The PDK used here is ASAP7 with modified .lib files: the timing, capacitance and power values were changed, while the .lef, .gds and wire RC files are unchanged. All results below are for the modified .lib, and differ from what the original PDK gives.

===== config.mk =====
export PLATFORM = asap7
export DESIGN_NAME = avr_hvpp_sequencer
export DESIGN_NICKNAME = d
export VERILOG_FILES = /design/src/rtl/avr_hvpp_pkg.sv /design/src/rtl/hvpp_cycle_timer.sv /design/src/rtl/avr_hvpp_sequencer.sv
export SDC_FILE = /design/constraint.sdc
export NUM_CORES = 1
export LEC_CHECK = 0
export BUFFER_PORTS_ARGS = -buffer_cell BUFx2_ASAP7_75t_R
export CORE_UTILIZATION = 60
export CORNER = TC
export DETAILED_ROUTE_END_ITERATION = 10
export PLACE_DENSITY = 0.94
export SLEW_MARGIN = 10
export SYNTH_ARGS = -nofsm -noshare
export SYNTH_HDL_FRONTEND = slang
export SYNTH_SLANG_ARGS = --single-unit
export TC_NLDM_LIB_FILES = /design/modified/asap7sc7p5t_AO_RVT_TT_nldm_211120.lib /design/modified/asap7sc7p5t_INVBUF_RVT_TT_nldm_220122.lib /design/modified/asap7sc7p5t_OA_RVT_TT_nldm_211120.lib /design/modified/asap7sc7p5t_SIMPLE_RVT_TT_nldm_211120.lib /design/modified/asap7sc7p5t_SEQ_RVT_TT_nldm_220123.lib

===== constraint.sdc =====
# times in ps, capacitances in fF
create_clock -name clk -period 358 [get_ports clk]
set_input_delay 71.6 -clock clk [delete_from_list [all_inputs] [get_ports clk]]
set_output_delay 71.6 -clock clk [all_outputs]
set_load 1 [all_outputs]

===== src/rtl/avr_hvpp_pkg.sv =====
// rtl/avr_hvpp_pkg.sv - shared types and pin codes for the HVPP sequencer
// Contents: op codes, FSM state encoding, XA1/XA0 pin codes, reserved-op helper.
package avr_hvpp_pkg;

    typedef enum logic [2:0] {
        OP_LOAD_CMD  = 3'd0,
        OP_LOAD_ADDR = 3'd1,
        OP_LOAD_DATA = 3'd2,
        OP_WRITE     = 3'd3,
        OP_READ      = 3'd4,
        OP_PAGEL     = 3'd5,
        OP_RSVD6     = 3'd6,
        OP_RSVD7     = 3'd7
    } op_e;

    typedef enum logic [2:0] {
        ST_IDLE,
        ST_SETUP,
        ST_STROBE,
        ST_WAIT_BSY,
        ST_WAIT_RDY,
        ST_HOLD,
        ST_DONE
    } state_e;

    // {XA1, XA0}
    localparam logic [1:0] XA_ADDR = 2'b00;
    localparam logic [1:0] XA_DATA = 2'b01;
    localparam logic [1:0] XA_CMD  = 2'b10;
    localparam logic [1:0] XA_IDLE = 2'b11;

    function automatic logic op_is_reserved(input op_e op);
        return (op == OP_RSVD6) || (op == OP_RSVD7);
    endfunction

endpackage


===== src/rtl/hvpp_cycle_timer.sv =====
// rtl/hvpp_cycle_timer.sv - loadable down-counter with done flag
// Ports: clk, rst_n (async, active low); i_load/i_count load a state length of
// i_count cycles; o_done is high in the last cycle of that length.
module hvpp_cycle_timer #(
    parameter int W = 16
) (
    input  logic         clk,
    input  logic         rst_n,
    input  logic         i_load,
    input  logic [W-1:0] i_count,
    output logic         o_done
);

    logic [W-1:0] r_cnt;

    // Loading N leaves N-1 in the counter so the state that follows the load
    // lasts exactly N cycles, with done asserted in the last one.
    always_ff @(posedge clk or negedge rst_n) begin
        if (!rst_n) begin
            r_cnt <= '0;
        end else if (i_load) begin
            r_cnt <= (i_count == '0) ? '0 : i_count - W'(1);
        end else if (r_cnt != '0) begin
            r_cnt <= r_cnt - W'(1);
        end
    end

    assign o_done = (r_cnt == '0);

endmodule


===== src/rtl/avr_hvpp_sequencer.sv =====
// rtl/avr_hvpp_sequencer.sv - timed pin sequencer for AVR high-voltage parallel programming
// Ports: cmd_* (one byte-level op at a time), rsp_* (completion pulse, read byte,
// RDY timeout error), dut_* (ZIF pin drives, data bus and asynchronous RDY/BSY).
// Build option HVPP_RDY_TIMEOUT_EN: bounds WAIT_RDY to TIMEOUT_CYC cycles and
// reports the expiry on rsp_err; without it WAIT_RDY waits until RDY or reset.
module avr_hvpp_sequencer
    import avr_hvpp_pkg::*;
#(
    parameter int SETUP_CYC   = 2,
    parameter int PULSE_CYC   = 4,
    parameter int READ_CYC    = 3,
    parameter int BSY_CYC     = 8,
    parameter int TIMEOUT_CYC = 65535
) (
    input  logic       clk,
    input  logic       rst_n,
    input  logic       cmd_valid,
    output logic       cmd_ready,
    input  logic [2:0] cmd_op,
    input  logic       cmd_bs1,
    input  logic       cmd_bs2,
    input  logic [7:0] cmd_data,
    output logic       rsp_valid,
    output logic [7:0] rsp_data,
    output logic       rsp_err,
    output logic       dut_xa0,
    output logic       dut_xa1_bs2,
    output logic       dut_pagel_bs1,
    output logic       dut_xtal,
    output logic       dut_wr_n,
    output logic       dut_oe_n,
    output logic [7:0] dut_data_out,
    output logic       dut_data_oe,
    input  logic [7:0] dut_data_in,
    input  logic       dut_rdy
);

    localparam logic [15:0] L_SETUP   = 16'(SETUP_CYC);
    localparam logic [15:0] L_PULSE   = 16'(PULSE_CYC);
    localparam logic [15:0] L_READ    = 16'(READ_CYC);
    localparam logic [15:0] L_BSY     = 16'(BSY_CYC);
    localparam logic [15:0] L_TIMEOUT = 16'(TIMEOUT_CYC);

    state_e      r_state, w_state_nxt;
    op_e         r_op;
    logic        r_bs1, r_bs2;
    logic [7:0]  r_data, r_rsp_data;
    logic        r_rdy_meta, r_rdy_s;
    logic        w_accept, w_load, w_timer_done, w_active;
    logic [15:0] w_load_val;

    // RDY/BSY comes straight from the target; idle level is high (ready).
    always_ff @(posedge clk or negedge rst_n) begin
        if (!rst_n) begin
            r_rdy_meta <= 1'b1;
            r_rdy_s    <= 1'b1;
        end else begin
            r_rdy_meta <= dut_rdy;
            r_rdy_s    <= r_rdy_meta;
        end
    end

    hvpp_cycle_timer #(.W(16)) u_timer (
        .clk     (clk),
        .rst_n   (rst_n),
        .i_load  (w_load),
        .i_count (w_load_val),
        .o_done  (w_timer_done)
    );

`ifdef HVPP_RDY_TIMEOUT_EN
    logic w_timeout;
    logic r_err;
`endif

    always_comb begin
        w_state_nxt = r_state;
        w_accept    = 1'b0;
        w_load      = 1'b0;
        w_load_val  = L_SETUP;
`ifdef HVPP_RDY_TIMEOUT_EN
        w_timeout   = 1'b0;
`endif
        case (r_state)
            ST_IDLE: begin
                if (cmd_valid) begin
                    w_accept = 1'b1;
                    if (op_is_reserved(op_e'(cmd_op))) begin
                        w_state_nxt = ST_DONE;
                    end else begin
                        w_state_nxt = ST_SETUP;
                        w_load      = 1'b1;
                    end
                end
            end
            ST_SETUP: begin
                if (w_timer_done) begin
                    w_state_nxt = ST_STROBE;
                    w_load      = 1'b1;
                    w_load_val  = (r_op == OP_READ) ? L_READ : L_PULSE;
                end
            end
            ST_STROBE: begin
                if (w_timer_done) begin
                    w_load = 1'b1;
                    if (r_op == OP_WRITE) begin
                        w_state_nxt = ST_WAIT_BSY;
                        w_load_val  = L_BSY;
                    end else begin
                        w_state_nxt = ST_HOLD;
                    end
                end
            end
            ST_WAIT_BSY: begin
                // A fast write may finish before BSY is ever seen; the window
                // bound lets the op complete instead of waiting forever.
                if (!r_rdy_s) begin
                    w_state_nxt = ST_WAIT_RDY;
                    w_load      = 1'b1;
                    w_load_val  = L_TIMEOUT;
                end else if (w_timer_done) begin
                    w_state_nxt = ST_HOLD;
                    w_load      = 1'b1;
                end
            end
            ST_WAIT_RDY: begin
                if (r_rdy_s) begin
                    w_state_nxt = ST_HOLD;
                    w_load      = 1'b1;
                end
`ifdef HVPP_RDY_TIMEOUT_EN
                else if (w_timer_done) begin
                    w_state_nxt = ST_HOLD;
                    w_load      = 1'b1;
                    w_timeout   = 1'b1;
                end
`endif
            end
            ST_HOLD: begin
                if (w_timer_done) begin
                    w_state_nxt = ST_DONE;
                end
            end
            ST_DONE: w_state_nxt = ST_IDLE;
            default: w_state_nxt = ST_IDLE;
        endcase
    end

    always_ff @(posedge clk or negedge rst_n) begin
        if (!rst_n) begin
            r_state    <= ST_IDLE;
            r_op       <= OP_LOAD_CMD;
            r_bs1      <= 1'b0;
            r_bs2      <= 1'b0;
            r_data     <= 8'h00;
            r_rsp_data <= 8'h00;
        end else begin
            r_state <= w_state_nxt;
            if (w_accept) begin
                r_op   <= op_e'(cmd_op);
                r_bs1  <= cmd_bs1;
                r_bs2  <= cmd_bs2;
                r_data <= cmd_data;
            end
            // Sample on the last OE-low cycle so the target has had READ_CYC
            // cycles of output enable before the bus is captured.
            if (r_state == ST_STROBE && r_op == OP_READ && w_timer_done) begin
                r_rsp_data <= dut_data_in;
            end
        end
    end

`ifdef HVPP_RDY_TIMEOUT_EN
    always_ff @(posedge clk or negedge rst_n) begin
        if (!rst_n) begin
            r_err <= 1'b0;
        end else if (w_accept) begin
            r_err <= 1'b0;
        end else if (w_timeout) begin
            r_err <= 1'b1;
        end
    end
    assign rsp_err = r_err && (r_state == ST_DONE);
`else
    assign rsp_err = 1'b0;
`endif

    assign cmd_ready    = (r_state == ST_IDLE);
    assign rsp_valid    = (r_state == ST_DONE);
    assign rsp_data     = r_rsp_data;
    assign dut_data_out = r_data;
    assign w_active     = (r_state != ST_IDLE) && (r_state != ST_DONE);

    // Pins are decoded from registered state and op only; control/data levels
    // persist through SETUP..HOLD so setup and hold bracket the strobe.
    always_comb begin
        {dut_xa1_bs2, dut_xa0} = XA_IDLE;
        dut_pagel_bs1 = 1'b0;
        dut_xtal      = 1'b0;
        dut_wr_n      = 1'b1;
        dut_oe_n      = 1'b1;
        dut_data_oe   = 1'b0;
        if (w_active) begin
            case (r_op)
                OP_LOAD_CMD: begin
                    {dut_xa1_bs2, dut_xa0} = XA_CMD;
                    dut_data_oe = 1'b1;
                end
                OP_LOAD_ADDR: begin
                    {dut_xa1_bs2, dut_xa0} = XA_ADDR;
                    dut_pagel_bs1 = r_bs1;
                    dut_data_oe   = 1'b1;
                end
                OP_LOAD_DATA: begin
                    {dut_xa1_bs2, dut_xa0} = XA_DATA;
                    dut_pagel_bs1 = r_bs1;
                    dut_data_oe   = 1'b1;
                end
                OP_WRITE, OP_READ: begin
                    dut_xa1_bs2   = r_bs2;
                    dut_pagel_bs1 = r_bs1;
                end
                default: ;
            endcase
        end
        if (r_state == ST_STROBE) begin
            case (r_op)
                OP_LOAD_CMD, OP_LOAD_ADDR, OP_LOAD_DATA: dut_xtal = 1'b1;
                OP_PAGEL: dut_pagel_bs1 = 1'b1;
                OP_WRITE: dut_wr_n      = 1'b0;
                OP_READ:  dut_oe_n      = 1'b0;
                default: ;
            endcase
        end
    end

endmodule


===== asap7_excerpts/config.mk =====
# Some lines of asap7/config.mk
# The design's config.mk overrides what is set with ?=.
export DONT_USE_CELLS          = *x1p*_ASAP7* *xp*_ASAP7*
export DONT_USE_CELLS          += SDF* ICG*
export PLACE_DENSITY ?= 0.60
export MIN_ROUTING_LAYER       ?= M2
export MIN_CLK_ROUTING_LAYER   ?= M4
export MAX_ROUTING_LAYER       ?= M7

===== asap7_excerpts/tech.lef =====
# Some lines of asap7/lef/asap7_tech_1x_201209.lef
LAYER M1
  TYPE ROUTING ;
  DIRECTION VERTICAL ;
  PITCH 0.036 ;
  WIDTH 0.018 ;
END M1
LAYER M2
  TYPE ROUTING ;
  DIRECTION HORIZONTAL ;
  WIDTH 0.018 ;
  PITCH 0.045 0.036 ;
END M2
LAYER M3
  TYPE ROUTING ;
  DIRECTION VERTICAL ;
  PITCH 0.036 ;
  WIDTH 0.018 ;
END M3
LAYER M4
  TYPE ROUTING ;
  DIRECTION HORIZONTAL ;
  PITCH 0.048 ;
  WIDTH 0.024 ;
END M4
LAYER M5
  TYPE ROUTING ;
  DIRECTION VERTICAL ;
  PITCH 0.048 ;
  WIDTH 0.024 ;
END M5
LAYER M6
  TYPE ROUTING ;
  DIRECTION HORIZONTAL ;
  PITCH 0.064 ;
  WIDTH 0.032 ;
END M6
LAYER M7
  TYPE ROUTING ;
  DIRECTION VERTICAL ;
  PITCH 0.064 ;
  WIDTH 0.032 ;
  TYPE ROUTING ;
  DIRECTION VERTICAL ;
END M7
# Some lines of asap7/lef/asap7sc7p5t_28_R_1x_220121a.lef
SITE asap7sc7p5t
  CLASS CORE ;
  SIZE 0.054 BY 0.270 ;
END asap7sc7p5t

===== asap7_excerpts/setRC.tcl =====
# Some lines of asap7/setRC.tcl
# kohm/um and fF/um, for estimates until the routed wires are extracted.
set_layer_rc -layer M2 -resistance 4.62311E-02 -capacitance 1.84542E-01
set_layer_rc -layer M3 -resistance 3.63251E-02 -capacitance 1.53955E-01
set_layer_rc -layer M4 -resistance 2.03083E-02 -capacitance 1.89434E-01
set_layer_rc -layer M5 -resistance 1.93005E-02 -capacitance 1.71593E-01
set_layer_rc -layer M6 -resistance 1.18619E-02 -capacitance 1.76146E-01
set_layer_rc -layer M7 -resistance 1.25311E-02 -capacitance 1.47030E-01
set_wire_rc -signal -resistance 3.23151E-02 -capacitance 1.73323E-01
set_wire_rc -clock -resistance 5.13971E-02 -capacitance 1.44549E-01

===== asap7_excerpts/modified/cells.lib =====
/* modified .lib: these are not the original PDK's values */
/* Excerpt of the modified library that the flow read. Cells: for some kinds of gate, the type with
   the most instances after synthesis of the first run. Some cells of the worst setup path after
   synthesis of the first run are included. Delay tables are given for some arcs of that path, cut
   to the rows and columns near its slews and loads. Where several tables fit an arc's edges, the
   slowest sets its delay; tables that set no delay on this path are left out. Further tables are
   examples, with their first few index points only. All files have the units and conditions of the
   first. Everything else is left out. */
/* /design/modified/asap7sc7p5t_AO_RVT_TT_nldm_211120.lib (modified) */
library (asap7sc7p5t_AO_RVT_TT_nldm_211120) {
  delay_model : table_lookup;
  capacitive_load_unit (1,ff);
  leakage_power_unit : "1pW";
  time_unit : "1ps";
  voltage_unit : "1V";
  nom_voltage : 0.7;
  lu_table_template (delay_template_7x7_x1) {
    variable_1 : input_net_transition;
    variable_2 : total_output_net_capacitance;
  }
  cell (AO21x1_ASAP7_75t_R) {
    area : 0.08748;
    leakage_power () {
      value : 173.506;
    }
    pin (Y) {
      direction : output;
      function : "(A1 * A2) + (B)";
    }
    pin (A1) {
      direction : input;
      capacitance : 0.43926;
    }
    pin (A2) {
      direction : input;
      capacitance : 0.450316;
    }
    pin (B) {
      direction : input;
      capacitance : 0.450882;
    }
  }
  cell (AO32x1_ASAP7_75t_R) {
    area : 0.11664;
    pin (Y) {
      direction : output;
      function : "(A1 * A2 * A3) + (B1 * B2)";
      timing () {
        related_pin : "B1";
        timing_sense : positive_unate;
        timing_type : combinational;
        when : "(A1 * A2 * !A3 * B2)";
        cell_fall (delay_template_7x7_x1) {
          index_1 ("5, 10, 20");
          index_2 ("0.72, 1.44");
          values ( \
            "19.1312, 21.4548", \
            "20.0916, 22.4909", \
            "22.0748, 24.4123" \
          );
        }
      }
    }
    pin (A1) {
      direction : input;
      capacitance : 0.396895;
    }
    pin (A2) {
      direction : input;
      capacitance : 0.329329;
    }
    pin (A3) {
      direction : input;
      capacitance : 0.367608;
    }
    pin (B1) {
      direction : input;
      capacitance : 0.35001;
    }
    pin (B2) {
      direction : input;
      capacitance : 0.316895;
    }
  }
}
/* /design/modified/asap7sc7p5t_INVBUF_RVT_TT_nldm_220122.lib (modified) */
library (asap7sc7p5t_INVBUF_RVT_TT_nldm_211120) {
  lu_table_template (delay_template_7x7_x1) {
    variable_1 : input_net_transition;
    variable_2 : total_output_net_capacitance;
  }
  cell (BUFx2_ASAP7_75t_R) {
    area : 0.0729;
    leakage_power () {
      value : 248.295;
    }
    pin (Y) {
      direction : output;
      function : "A";
      timing () {
        related_pin : "A";
        timing_sense : positive_unate;
        timing_type : combinational;
        cell_rise (delay_template_7x7_x1) {
          index_1 ("5, 10, 20");
          index_2 ("1.44, 2.88");
          values ( \
            "12.1688, 14.5512", \
            "13.4461, 15.7785", \
            "15.7675, 18.1156" \
          );
        }
      }
    }
    pin (A) {
      direction : input;
      capacitance : 0.523593;
    }
  }
  cell (INVx1_ASAP7_75t_R) {
    area : 0.04374;
    leakage_power () {
      value : 136.082;
    }
    pin (Y) {
      direction : output;
      function : "!A";
      timing () {
        related_pin : "A";
        timing_sense : negative_unate;
        timing_type : combinational;
        cell_rise (delay_template_7x7_x1) {
          index_1 ("20, 40, 80");
          index_2 ("2.88, 5.76");
          values ( \
            "15.0269, 23.0448", \
            "20.0476, 28.3729", \
            "27.5059, 38.5669" \
          );
        }
      }
    }
    pin (A) {
      direction : input;
      capacitance : 0.564134;
    }
  }
}
/* /design/modified/asap7sc7p5t_OA_RVT_TT_nldm_211120.lib (modified) */
library (asap7sc7p5t_OA_RVT_TT_nldm_211120) {
  lu_table_template (delay_template_7x7_x1) {
    variable_1 : input_net_transition;
    variable_2 : total_output_net_capacitance;
  }
  power_lut_template (power_template_7x7_x1) {
    variable_1 : input_transition_time;
    variable_2 : total_output_net_capacitance;
  }
  cell (OA21x2_ASAP7_75t_R) {
    area : 0.10206;
    leakage_power () {
      value : 229.39;
    }
    pin (Y) {
      direction : output;
      function : "(A1 * B) + (A2 * B)";
      timing () {
        related_pin : "A1";
        timing_sense : positive_unate;
        timing_type : combinational;
        cell_rise (delay_template_7x7_x1) {
          index_1 ("5, 10, 20");
          index_2 ("1.44, 2.88, 5.76");
          values ( \
            "13.4623, 15.8161, 19.9015", \
            "14.433, 16.7852, 20.8655", \
            "16.5458, 18.8623, 22.9498" \
          );
        }
      }
      internal_power () {
        related_pin : "B";
        when : "(!A1 * A2)";
        rise_power (power_template_7x7_x1) {
          index_1 ("5, 10, 20");
          index_2 ("1.44, 2.88, 5.76");
          values ( \
            "0.226554, 0.237502, 0.24861", \
            "0.221724, 0.232342, 0.243734", \
            "0.216266, 0.221182, 0.233554" \
          );
        }
      }
    }
    pin (A1) {
      direction : input;
      capacitance : 0.499216;
    }
    pin (A2) {
      direction : input;
      capacitance : 0.526402;
    }
    pin (B) {
      direction : input;
      capacitance : 0.515389;
    }
  }
}
/* /design/modified/asap7sc7p5t_SIMPLE_RVT_TT_nldm_211120.lib (modified) */
library (asap7sc7p5t_SIMPLE_RVT_TT_nldm_211120) {
  lu_table_template (delay_template_7x7_x1) {
    variable_1 : input_net_transition;
    variable_2 : total_output_net_capacitance;
  }
  power_lut_template (power_template_7x7_x1) {
    variable_1 : input_transition_time;
    variable_2 : total_output_net_capacitance;
  }
  cell (AND3x1_ASAP7_75t_R) {
    area : 0.08748;
    leakage_power () {
      value : 129.98;
    }
    pin (Y) {
      direction : output;
      function : "(A * B * C)";
      timing () {
        related_pin : "B";
        timing_sense : positive_unate;
        timing_type : combinational;
        cell_rise (delay_template_7x7_x1) {
          index_1 ("20, 40, 80");
          index_2 ("0.72, 1.44");
          values ( \
            "22.144, 25.2669", \
            "25.4149, 28.6448", \
            "30.318, 33.5696" \
          );
        }
      }
    }
    pin (A) {
      direction : input;
      capacitance : 0.560267;
    }
    pin (B) {
      direction : input;
      capacitance : 0.525364;
    }
    pin (C) {
      direction : input;
      capacitance : 0.524675;
    }
  }
  cell (NAND2x1_ASAP7_75t_R) {
    area : 0.08748;
    leakage_power () {
      value : 189.77;
    }
    pin (Y) {
      direction : output;
      function : "(!A) + (!B)";
      timing () {
        related_pin : "A";
        timing_sense : negative_unate;
        timing_type : combinational;
        cell_rise (delay_template_7x7_x1) {
          index_1 ("5, 10");
          index_2 ("0.72, 1.44");
          values ( \
            "7.78283, 10.006", \
            "9.06937, 11.3655" \
          );
        }
      }
    }
    pin (A) {
      direction : input;
      capacitance : 0.841656;
    }
    pin (B) {
      direction : input;
      capacitance : 0.841781;
    }
  }
  cell (NOR2x1_ASAP7_75t_R) {
    area : 0.08748;
    leakage_power () {
      value : 100.937;
    }
    pin (Y) {
      direction : output;
      function : "(!A * !B)";
      timing () {
        related_pin : "B";
        timing_sense : negative_unate;
        timing_type : combinational;
        cell_fall (delay_template_7x7_x1) {
          index_1 ("5, 10");
          index_2 ("1.44, 2.88");
          values ( \
            "5.26497, 7.79413", \
            "6.1171, 8.71574" \
          );
        }
      }
      internal_power () {
        related_pin : "B";
        rise_power (power_template_7x7_x1) {
          index_1 ("5, 10, 20");
          index_2 ("0.72, 1.44");
          values ( \
            "0.344402, 0.351152", \
            "0.333483, 0.343869", \
            "0.325986, 0.33152" \
          );
        }
      }
    }
    pin (A) {
      direction : input;
      capacitance : 1.07146;
    }
    pin (B) {
      direction : input;
      capacitance : 1.08838;
    }
  }
  cell (OR3x1_ASAP7_75t_R) {
    area : 0.08748;
    leakage_power () {
      value : 192.634;
    }
    pin (Y) {
      direction : output;
      function : "(A) + (B) + (C)";
      timing () {
        related_pin : "A";
        timing_sense : positive_unate;
        timing_type : combinational;
        cell_rise (delay_template_7x7_x1) {
          index_1 ("5, 10");
          index_2 ("0.72, 1.44, 2.88");
          values ( \
            "12.7725, 15.7104, 21.2935", \
            "14.3812, 17.3135, 22.9054" \
          );
        }
      }
    }
    pin (A) {
      direction : input;
      capacitance : 0.65066;
    }
    pin (B) {
      direction : input;
      capacitance : 0.608368;
    }
    pin (C) {
      direction : input;
      capacitance : 0.608683;
    }
  }
  cell (TIEHIx1_ASAP7_75t_R) {
    area : 0.04374;
    leakage_power () {
      value : 1.7449;
    }
    pin (H) {
      direction : output;
      function : "1";
    }
  }
  cell (XNOR2x2_ASAP7_75t_R) {
    area : 0.16038;
    leakage_power () {
      value : 560.593;
    }
    pin (Y) {
      direction : output;
      function : "(A * B) + (!A * !B)";
      timing () {
        related_pin : "A";
        timing_sense : positive_unate;
        timing_type : combinational;
        when : "B";
        cell_rise (delay_template_7x7_x1) {
          index_1 ("5, 10");
          index_2 ("1.44, 2.88, 5.76");
          values ( \
            "13.8533, 16.1913, 20.2063", \
            "14.5838, 16.9214, 20.9372" \
          );
        }
      }
    }
    pin (A) {
      direction : input;
      capacitance : 0.768397;
    }
    pin (B) {
      direction : input;
      capacitance : 0.742875;
    }
  }
}
/* /design/modified/asap7sc7p5t_SEQ_RVT_TT_nldm_220123.lib (modified) */
library (asap7sc7p5t_SEQ_RVT_TT_nldm_220123) {
  lu_table_template (delay_template_7x7) {
    variable_1 : input_net_transition;
    variable_2 : total_output_net_capacitance;
  }
  power_lut_template (passive_power_template_7x1) {
    variable_1 : input_transition_time;
  }
  cell (DFFASRHQNx1_ASAP7_75t_R) {
    area : 0.37908;
    leakage_power () {
      value : 481.887;
    }
    pin (QN) {
      direction : output;
      function : "IQN";
      timing () {
        related_pin : "CLK";
        timing_sense : non_unate;
        timing_type : rising_edge;
        cell_fall (delay_template_7x7) {
          index_1 ("5, 10, 20");
          index_2 ("1.44, 2.88");
          values ( \
            "52.3197, 60.4945", \
            "53.8721, 62.0509", \
            "56.8952, 65.0756" \
          );
        }
      }
    }
    pin (CLK) {
      direction : input;
      capacitance : 0.356432;
      internal_power () {
        when : "(!D * !RESETN * !SETN * !QN)";
        rise_power (passive_power_template_7x1) {
          index_1 ("5, 10");
          values ( \
            "0.400521, 0.396162" \
          );
        }
      }
    }
    pin (D) {
      direction : input;
      capacitance : 0.432493;
    }
    pin (RESETN) {
      direction : input;
      capacitance : 0.569638;
    }
    pin (SETN) {
      direction : input;
      capacitance : 0.831176;
    }
    ff (IQN,IQNN) {
      clear : "!SETN";
      clocked_on : "CLK";
      next_state : "!D";
      preset : "!RESETN";
    }
  }
}

The following results are with the modified .lib, not the original.
# [Use of the excerpt's cells after synthesis of the first run]
[synth_cell_usage] lib_cell="DFFASRHQNx1" n=42 area_um2=15.921
[synth_cell_usage] lib_cell="INVx1" n=28 area_um2=1.225
[synth_cell_usage] lib_cell="OA21x2" n=27 area_um2=2.756
[synth_cell_usage] lib_cell="NOR2x1" n=23 area_um2=2.012
[synth_cell_usage] lib_cell="NAND2x1" n=18 area_um2=1.575
[synth_cell_usage] lib_cell="AO21x1" n=17 area_um2=1.487
[synth_cell_usage] lib_cell="AND3x1" n=14 area_um2=1.225
[synth_cell_usage] lib_cell="BUFx2" n=10 area_um2=0.729
[synth_cell_usage] lib_cell="XNOR2x2" n=5 area_um2=0.802
[synth_cell_usage] lib_cell="AO32x1" n=5 area_um2=0.583
[synth_cell_usage] lib_cell="OR3x1" n=5 area_um2=0.437
[synth_cell_usage] lib_cell="TIEHIx1" n=1 area_um2=0.044
[synth_cell_usage] lib_cell="other types (26)" n=68 area_um2=8.602
[synth_cell_usage] lib_cell="total" n=263 area_um2=37.398

# [Worst setup path after synthesis of the first run, arc by arc]
# No wires, ideal clock.
[synth_path_start] path_kind="flip-flop to output port" launch_clk_at_ps=0.0
[synth_arcs] lib_cell="DFFASRHQNx1" arc="CLK->QN" edge_in_out="rise->fall" input_slew_ps=0.0 load_cap_fF=2.68 cell_delay_ps=57.8 t_out_ps=57.8
[synth_arcs] lib_cell="INVx1" arc="A->Y" edge_in_out="fall->rise" input_slew_ps=33.0 load_cap_fF=3.30 cell_delay_ps=19.5 t_out_ps=77.3
[synth_arcs] lib_cell="AND3x1" arc="B->Y" edge_in_out="rise->rise" input_slew_ps=25.2 load_cap_fF=0.52 cell_delay_ps=22.1 t_out_ps=99.4
[synth_arcs] lib_cell="BUFx2" arc="A->Y" edge_in_out="rise->rise" input_slew_ps=9.6 load_cap_fF=2.09 cell_delay_ps=14.4 t_out_ps=113.8
[synth_arcs] lib_cell="NOR2x1" arc="B->Y" edge_in_out="rise->fall" input_slew_ps=9.5 load_cap_fF=1.55 cell_delay_ps=6.2 t_out_ps=120.1
[synth_arcs] lib_cell="AO32x1" arc="A3->Y" edge_in_out="fall->fall" input_slew_ps=8.6 load_cap_fF=0.35 cell_delay_ps=19.8 t_out_ps=139.8
[synth_arcs] lib_cell="AO32x1" arc="B1->Y" edge_in_out="fall->fall" input_slew_ps=6.5 load_cap_fF=0.52 cell_delay_ps=18.8 t_out_ps=158.6
[synth_arcs] lib_cell="BUFx2" arc="A->Y" edge_in_out="fall->fall" input_slew_ps=7.3 load_cap_fF=1.00 cell_delay_ps=13.0 t_out_ps=171.6
[synth_path_end] t_arrival_ps=171.6 required_time_ps=286.4 setup_slack_ps=114.8

The following results are with the modified .lib, not the original.
==> out/qor.yml, run 1 <==
status: "complete, no violations"
firstDrtPassIters: 4
cp-end-kind: "output port"
whs_ps: 31.81
n_antenna_cell: 0
setup_viol: 0
fin_crit_sh_pct: 86.80
grt_pass1_vias: 2371
fin_nets: 363
power_uw: 864.3
holdPathStages: 1
ir_drop_mv: 4.490
die_w_um: 9.894
synth_seq_cells: 42
cts.clk_slew.worst_paths_ps: 22
core-area_um2: 59.19
syn_to_final_growth_pct: 14.11
finalWirelength_um: 643
cts_resized: 0
async_reset_ff_share_pct: 100.0
cpMostUsedCell: "AO32x1"
grt_start_max_net_pins: 43
initial_core_util_pct: 63.18
synth_ff_type: "DFFASRHQNx1"
critPathSlowestCell: "DFFASRHQNx1"
power_density_nw_per_um2: 20250
ctsRootBufferMaster: "BUFx2"
dr_total_vias: 2550
worstPathArrival_ps: 239
r2r_setup_slack_ps: 68
tns_ps: 0
wl_per_cell_um: 1.628
rsz0062_at_grt: "false"
synth.distinct_cells: 38
gr-usage-all-layers_pct: 8.291
yosysTopAreaCell: "DFFASRHQNx1"
power_frac_comb_pct: 51.0
io_buffers: 49
cp.required_ps: 286
worstSetupStartpoint: "r_state[2]"
hp-start: "dut_rdy"
finalClockSkew_ps: 3.430
crit_chain: "INVx1 > AND3x1 > NOR2x1 > AO32x1 > AO32x1 > BUFx2"
drive_gt1_share_pct: 36.28
die_area_um2: 97.89
cts_tree: "built"
startpoint_type: "flop"
p_leak_nw: 45.80
grt_first_pass_wirelength_um: 1064
rr_startpoint: "r_state[0]"
seqPwrFrac_pct: 42.4
final_max_slew_viol_count: 0
hold-path-endpoint: "r_rdy_meta"
synth_area_um2: 37.40
fmax_mhz: 3218
cts_buffers: 5
yosys-top-cells-area: "DFFASRHQNx1, OA21x2, NOR2x1, NAND2x1, AO21x1"
slew_headroom_pct: 62.17
crit_type: "flop to output port"
hold_class: "input port to flop"
synth_cells: 263
switchingPower_uw: 268.0
max_stage_delay_ps: 86
syn_avg_cell_area_um2: 0.1422
power_frac_clock_pct: 6.7
fillers: 305
antenna_left: 0
yosysSeqAreaShare_pct: 42.57
rows: 28
yosys.area.top_type_share_pct: 42.57
drtIter0Drc: 96
clock_latency_ps: 36
clockBufferDepth: 2
gp_congestion: 0.5714
dp_hpwl_um: 482.5
vias_per_cell: 6.456
yosys_warnings: 1
p_int_uw: 596.3
reg2regPathDepth: 5
hold_buffers: 0
drc: 0
io_pins: 51
cts_setup_buffers: 0
critical_path.max_fanout: 12
maxCapViolations: 0
overflow: 0
cts_num_sinks: 42
worstMarginPinSlew_ps: 121.1
p_sw_share_pct: 31.00
worstReg2RegEnd: "u_timer.r_cnt[11]"
hold_viol: 0
htree_num_levels: 2
die_height_um: 9.894
period_minus_slack_ps: 310.7
layout make-up:
cell class / instances / area [um^2] / share of cell area [%]
clock inverter: 2 / 0.1312 / 0.3075
tap: 56 / 1.633 / 3.826
clock buffer: 6 / 0.4811 / 1.127
sequential: 42 / 15.92 / 37.31
timing repair buffer: 50 / 3.660 / 8.575
multi-input combinational: 167 / 17.69 / 41.44
inverter: 29 / 1.283 / 3.006
tie: 43 / 1.881 / 4.407
synthesized netlist by cell type, types with 2 or more instances:
library cell  number
AND4x2             3
AO32x1             5
BUFx3              5
AND3x1            14
AND5x1             2
BUFx6f             6
AO21x1            17
BUFx2             10
DFFASRHQNx1       42
AND2x4             3
NAND3x1            2
AOI21x1            4
OA211x2           10
AND2x2             9
AND4x1             6
OR3x1              5
INVx1             28
AND5x2             3
OA21x2            27
NAND2x1           18
XNOR2x2            5
NOR2x1            23
how the worst max path moves through the flow:
stage | to | slack [ps] | depth (start not counted)
4_1_cts | dut_pagel_bs1 | 50 | 6
6_report | dut_pagel_bs1 | 47 | 6
3_5_place_dp | u_timer.r_cnt[6] | 76 | 5
2_1_floorplan | dut_pagel_bs1 | 115 | 7
5_1_grt | dut_pagel_bs1 | 40 | 6
3_3_place_gp | u_timer.r_cnt[7] | 81 | 5
registers in the layout, summed over array words and instances (netlist names):
name,count
r_op,3
r_state,3
r_rdy_meta,1
dut_data_out,8
r_rdy_s,1
r_bs2,1
u_timer.r_cnt,16
r_bs1,1
rsp_data,8
critical path, delay by kind of cell (launching register included):
kind,cells,cell delay [ps]
buffers and inverters,2,39
AND/OR/NAND/NOR,2,37
flip-flops,1,86
AO/OA/AOI/OAI,2,41
power groups by stage:
stage               combinational (mW)  clock, mW  sequential [mW]
floorplan                        0.425          0            0.348
global placement                 0.432          0            0.369
detailed placement               0.438          0            0.371
CTS                              0.440     0.0582            0.366
global route                     0.460     0.0620            0.370
finish                           0.440     0.0578            0.366
layer usage:
layer / GRT usage, % / wire length, um / up-vias
M6: 0 / 0 / 0
M4: 3.266 / 80 / 29
M2: 19.03 / 223 / 1348
M3: 16.03 / 315 / 180
M1: - / - / 993
M5: 2.412 / 22 / 0
M7: 0 / 0 / -
kinds of logic (layout without fill, tap and decap cells):
| kind of cell | count (synthesis) | after routing | share of synthesized area, % |
|---|---|---|---|
| flops | 42 | 42 | 42.57 |
| simple gates | 91 | 91 | 24.48 |
| buf+inv | 52 | 87 | 9.903 |
| xor+xnor | 7 | 7 | 3.041 |
| compound gates | 69 | 69 | 19.77 |
| other cells | 2 | 43 | 0.2339 |
placed cells by master, fill, tap and decap left out, drive strengths merged, types with 4 or more instances in the layout:
cell,instances
OA21,27
BUF,56
OA211,10
AND4,9
AND2,12
TIEHI,42
AO21,17
AO32,5
OR3,5
XNOR2,6
AOI21,4
DFFASRHQN,42
AND3,15
NOR2,23
AND5,5
NAND2,18
INV,31
metrics by stage:
stage	setup WS, ps	cells	area, um^2	util (%)
final	47.25	395	42.68	72.09
after detailed placement	76.10	387	42.06	71.06
after floorplan	114.8	304	39.19	-
after CTS	50.12	395	42.68	72.09
after global routing	40.07	395	42.68	72.09
after global placement	81.21	387	42.06	71.06
No activity file was read; power rests on OpenSTA's default activity.
==> run 2: changes to the inputs <==
Settings changed: RECOVER_POWER set to 50.
The following results are with the modified .lib, not the original.
==> run 2 against run 1 <==
Sequential share of layout area is 0.051 points higher. Clock power hardly changed. Critical path depth is 1 lower. Final cell count stayed put. Clock skew hardly changed. Maximum frequency is 0.62% lower. Power is 0.16% lower. First-iteration DRC count is 5.2% lower. Largest cell class unchanged.
==> out/qor.yml, run 2 (same netlist as run 1, synthesis figures left out) <==
preCtsSetupSlack_ps: 76.10
die_area_um2: 97.89
max_stage_delay_ps: 85
dp_hpwl_um: 482.5
gr-usage-all-layers_pct: 8.291
fin_crit_sh_pct: 87.35
finalClockSkew_ps: 3.447
cts.clk_slew.worst_paths_ps: 23
drc: 0
clockBufferDepth: 2
hold_viol: 0
dr_total_vias: 2585
fmax_mhz: 3198
largest_reg_flops: 16
hold_buffers: 0
rr_startpoint: "r_state[2]"
antenna_left: 0
crit_type: "flop to flop"
grt_first_pass_wirelength_um: 1064
io_pins: 51
power_frac_comb_pct: 50.9
initial_core_util_pct: 63.18
cts_tree: "built"
critPathSlowestCell: "DFFASRHQNx1"
worstSetupStartpoint: "r_state[2]"
die_height_um: 9.894
final_cells: 395
power_density_nw_per_um2: 20250
p_sw_share_pct: 31.00
cp.required_ps: 380
drtIter0Drc: 91
final_max_slew_viol_count: 0
n_antenna_cell: 0
slew_headroom_pct: 62.17
finalWirelength_um: 644
setup_viol: 0
worstPathArrival_ps: 334
ctsRootBufferMaster: "BUFx2"
period_minus_slack_ps: 312.7
worstMarginPinSlew_ps: 121.1
tns_ps: 0
firstDrtPassIters: 4
drive_gt1_share_pct: 36.28
io_buffers: 49
top_register: "u_timer.r_cnt"
crit_chain: "AND2x2 > AND2x2 > AOI221x1 > NAND3x1 > OA21x2"
grt_pass1_vias: 2371
layout_common_cells: "BUFx2, DFFASRHQNx1, TIEHIx1, INVx1, OA21x2"
finalWorstSetupSlack_ps: 45.30
hp-start: "dut_rdy"
vias_per_cell: 6.544
cpMostUsedCell: "AND2x2"
whs_ps: 31.83
wl_per_cell_um: 1.630
hold_class: "input port to flop"
htree_num_levels: 2
cts_setup_buffers: 0
cts_resized: 0
overflow: 0
placed_cells: 387
p_int_uw: 595.4
power_uw: 862.9
status: "complete, no violations"
grt_start_max_net_pins: 43
syn_to_final_growth_pct: 13.96
critical_path.max_fanout: 28
cts_num_sinks: 42
final_common_cell: "BUFx2"
clock_latency_ps: 36
seqPwrFrac_pct: 42.4
fin_nets: 363
startpoint_type: "flop"
maxCapViolations: 0
ir_drop_mv: 4.444
switchingPower_uw: 267.5
cp-end-kind: "flop"
gp_congestion: 0.5714
core-area_um2: 59.19
fillers: 306
p_leak_nw: 45.66
die_w_um: 9.894
rsz0062_at_grt: "false"
r2r_setup_slack_ps: 45
cts_buffers: 5
rows: 28
power_frac_clock_pct: 6.7
## run 2: final cells by class
cell class	count	area, um^2	share of cell area [%]
Multi-Input combinational cell	167	17.63	41.36
Tap cell	56	1.633	3.832
Inverter	29	1.283	3.011
Sequential cell	42	15.92	37.36
Tie cell	43	1.881	4.413
Clock inverter	2	0.1312	0.3079
Clock buffer	6	0.4811	1.129
Timing Repair Buffer	50	3.660	8.587
## run 2: through the flow
stage / area [um^2] / util, %
2_1_floorplan: 39.19 / -
3_3_place_gp: 42.06 / 71.06
3_5_place_dp: 42.06 / 71.06
4_1_cts: 42.68 / 72.09
5_1_grt: 42.62 / 72.00
6_report: 42.62 / 72.00
## run 2: power by group through the flow
stage / Sequential (mW) / Combinational, mW / Clock, mW
floorplan: 0.348 / 0.425 / 0
global placement: 0.369 / 0.432 / 0
detailed placement: 0.371 / 0.438 / 0
CTS: 0.366 / 0.440 / 0.0582
global route: 0.370 / 0.458 / 0.0620
finish: 0.366 / 0.439 / 0.0579
## run 2: worst max-delay path: cells and delay by family, from the launching register on
| kind | cells | cell delay (ps) |
|---|---|---|
| AO/OA/AOI/OAI | 2 | 77 |
| flip-flops | 1 | 85 |
| AND/OR/NAND/NOR | 3 | 133 |
## run 2: worst paths after layout
check | end | depth (start not counted)
worst max-delay path | u_timer.r_cnt[11] | 5
worst min-delay path | r_rdy_meta | 1
worst max register to register | u_timer.r_cnt[11] | 5
worst min register to register | r_rdy_s | 1
max in group asynchronous | r_rdy_s | 1
min in group asynchronous | rsp_data[0] | 1
## run 2: layer usage
metal	GRT usage, %	wire [um]
M6	0	0
M5	2.412	23
M7	0	0
M3	16.03	312
M2	19.03	224
M4	3.266	82
==> run 3: changes to the inputs <==
Settings changed: CAP_MARGIN set to 15, CORE_UTILIZATION 60 to 57, PLACE_DENSITY 0.94 to 0.9, SLEW_MARGIN 10 to 20.
Clock period 358 ps to 310 ps, I/O delays scaled along.
The following results are with the modified .lib, not the original.
==> run 3 against run 2 <==
Non-clock buffer count is 3 higher. Die area rose by 4.2%. Clock skew rose by 0.26 ps. Clock power grew 9.7%. Core utilization shrank 3.9 points. Final cell count up 1.0%. Sequential power increased by 14%. Design area rose by 0.62%. Critical endpoint is now dut_pagel_bs1. Largest cell class unchanged. Largest power group unchanged.
==> out/qor.yml, run 3 (same netlist as run 1, synthesis figures left out) <==
status: "complete, no violations"
cts_buffers: 5
gp_congestion: 0.5312
power_density_nw_per_um2: 23140
cpMostUsedCell: "AO32x1"
fin_nets: 366
largest_reg_flops: 16
overflow: 0
firstDrtPassIters: 4
slew_headroom_pct: 66.91
clock_latency_ps: 36
period_minus_slack_ps: 282.7
fin_area_um2: 42.88
drive_gt1_share_pct: 36.66
finalClockSkew_ps: 3.707
cp-end-kind: "output port"
htree_num_levels: 2
grt_first_pass_wirelength_um: 1040
layout_common_cells: "BUFx2, DFFASRHQNx1, TIEHIx1, INVx1, OA21x2"
wl_per_cell_um: 1.559
core-area_um2: 63.00
rows: 29
grt_pass1_vias: 2406
hold_viol: 0
preCtsSetupSlack_ps: 54.95
crit_chain: "AND3x1 > NOR2x1 > AO32x1 > AO32x1 > BUFx2"
cts.clk_slew.worst_paths_ps: 23
top_register: "u_timer.r_cnt"
dr_total_vias: 2547
cp_top_family: "flip-flops"
cts_tree: "built"
fmax_mhz: 3537
fin_util_pct: 68.06
cp.required_ps: 248
initial_core_util_pct: 59.36
antenna_left: 0
hold_buffers: 0
dp_hpwl_um: 462.9
cts_setup_buffers: 0
placed_cells: 392
n_antenna_cell: 0
ctsRootBufferMaster: "BUFx2"
vias_per_cell: 6.383
power_uw: 992.1
cts_resized: 0
worstMarginPinSlew_ps: 105.9
io_buffers: 49
maxCapViolations: 0
cts_num_sinks: 42
gr-usage-all-layers_pct: 7.792
grt_start_max_net_pins: 43
clockBufferDepth: 2
fillers: 315
p_leak_nw: 46.41
drtIter0Drc: 82
startpoint_type: "flop"
drc: 0
path_buf_inv: 1
final_cells: 399
rsz0062_at_grt: "false"
hold_class: "input port to flop"
setup_viol: 0
fin_crit_sh_pct: 91.20
syn_to_final_growth_pct: 14.66
ir_drop_mv: 4.711
crit_type: "flop to output port"
dpl_cell_area_um2: 42.38
io_pins: 51
finalWorstSetupSlack_ps: 27.28
final_common_cell: "BUFx2"
critPathSlowestCell: "DFFASRHQNx1"
die_height_um: 10.10
finalWirelength_um: 622
tns_ps: 0
die_area_um2: 102.0
whs_ps: 22.46
final_max_slew_viol_count: 0
critical_path.max_fanout: 9
worstPathArrival_ps: 221
die_w_um: 10.10
max_stage_delay_ps: 83
-- run 3: cell types whose count changed in the layout (fill, tap and decap cells not counted), sizes merged --
cell / before / now
INV: 31 / 30
BUF: 56 / 59
-- run 3: layout make-up --
class                   count  area (um^2)  share of cell area (%)
multi-input cells         167        17.63                   41.11
flip-flops and latches     42        15.92                   37.13
repair buffers             53        3.922                   9.147
tie cells                  43        1.881                   4.386
well taps                  58        1.691                   3.944
inverters                  29        1.283                   2.992
clock buffers               6       0.4811                   1.122
clock inverters             1      0.07290                  0.1700
-- run 3: where the power goes --
group | internal [mW] | switching [mW]
logic | 0.322 | 0.188
clock network | 0.0215 | 0.0420
registers | 0.346 | 0.0720
-- run 3: worst paths after layout --
path	startpoint	endpoint	slack [ps]	depth (start not counted)
hold / removal	dut_rdy	r_rdy_meta	22	1
max in group asynchronous	rst_n	r_rdy_meta	223	1
setup / recovery	r_state[0]	dut_pagel_bs1	27	5
setup reg to reg	r_state[0]	u_timer.r_cnt[14]	44	5
hold reg to reg	r_rdy_meta	r_rdy_s	36	1
min in group asynchronous	rst_n	rsp_data[6]	39	1
-- run 3: layer usage --
layer	routed length (um)	part of all wire, %	up-vias	GRT usage (%)
M7	0	0	-	0
M6	0	0	0	0
M5	18	2.9	0	2.071
M4	63	10	28	3.569
M3	309	50	162	15.40
M2	231	37	1358	17.18
M1	-	-	999	-
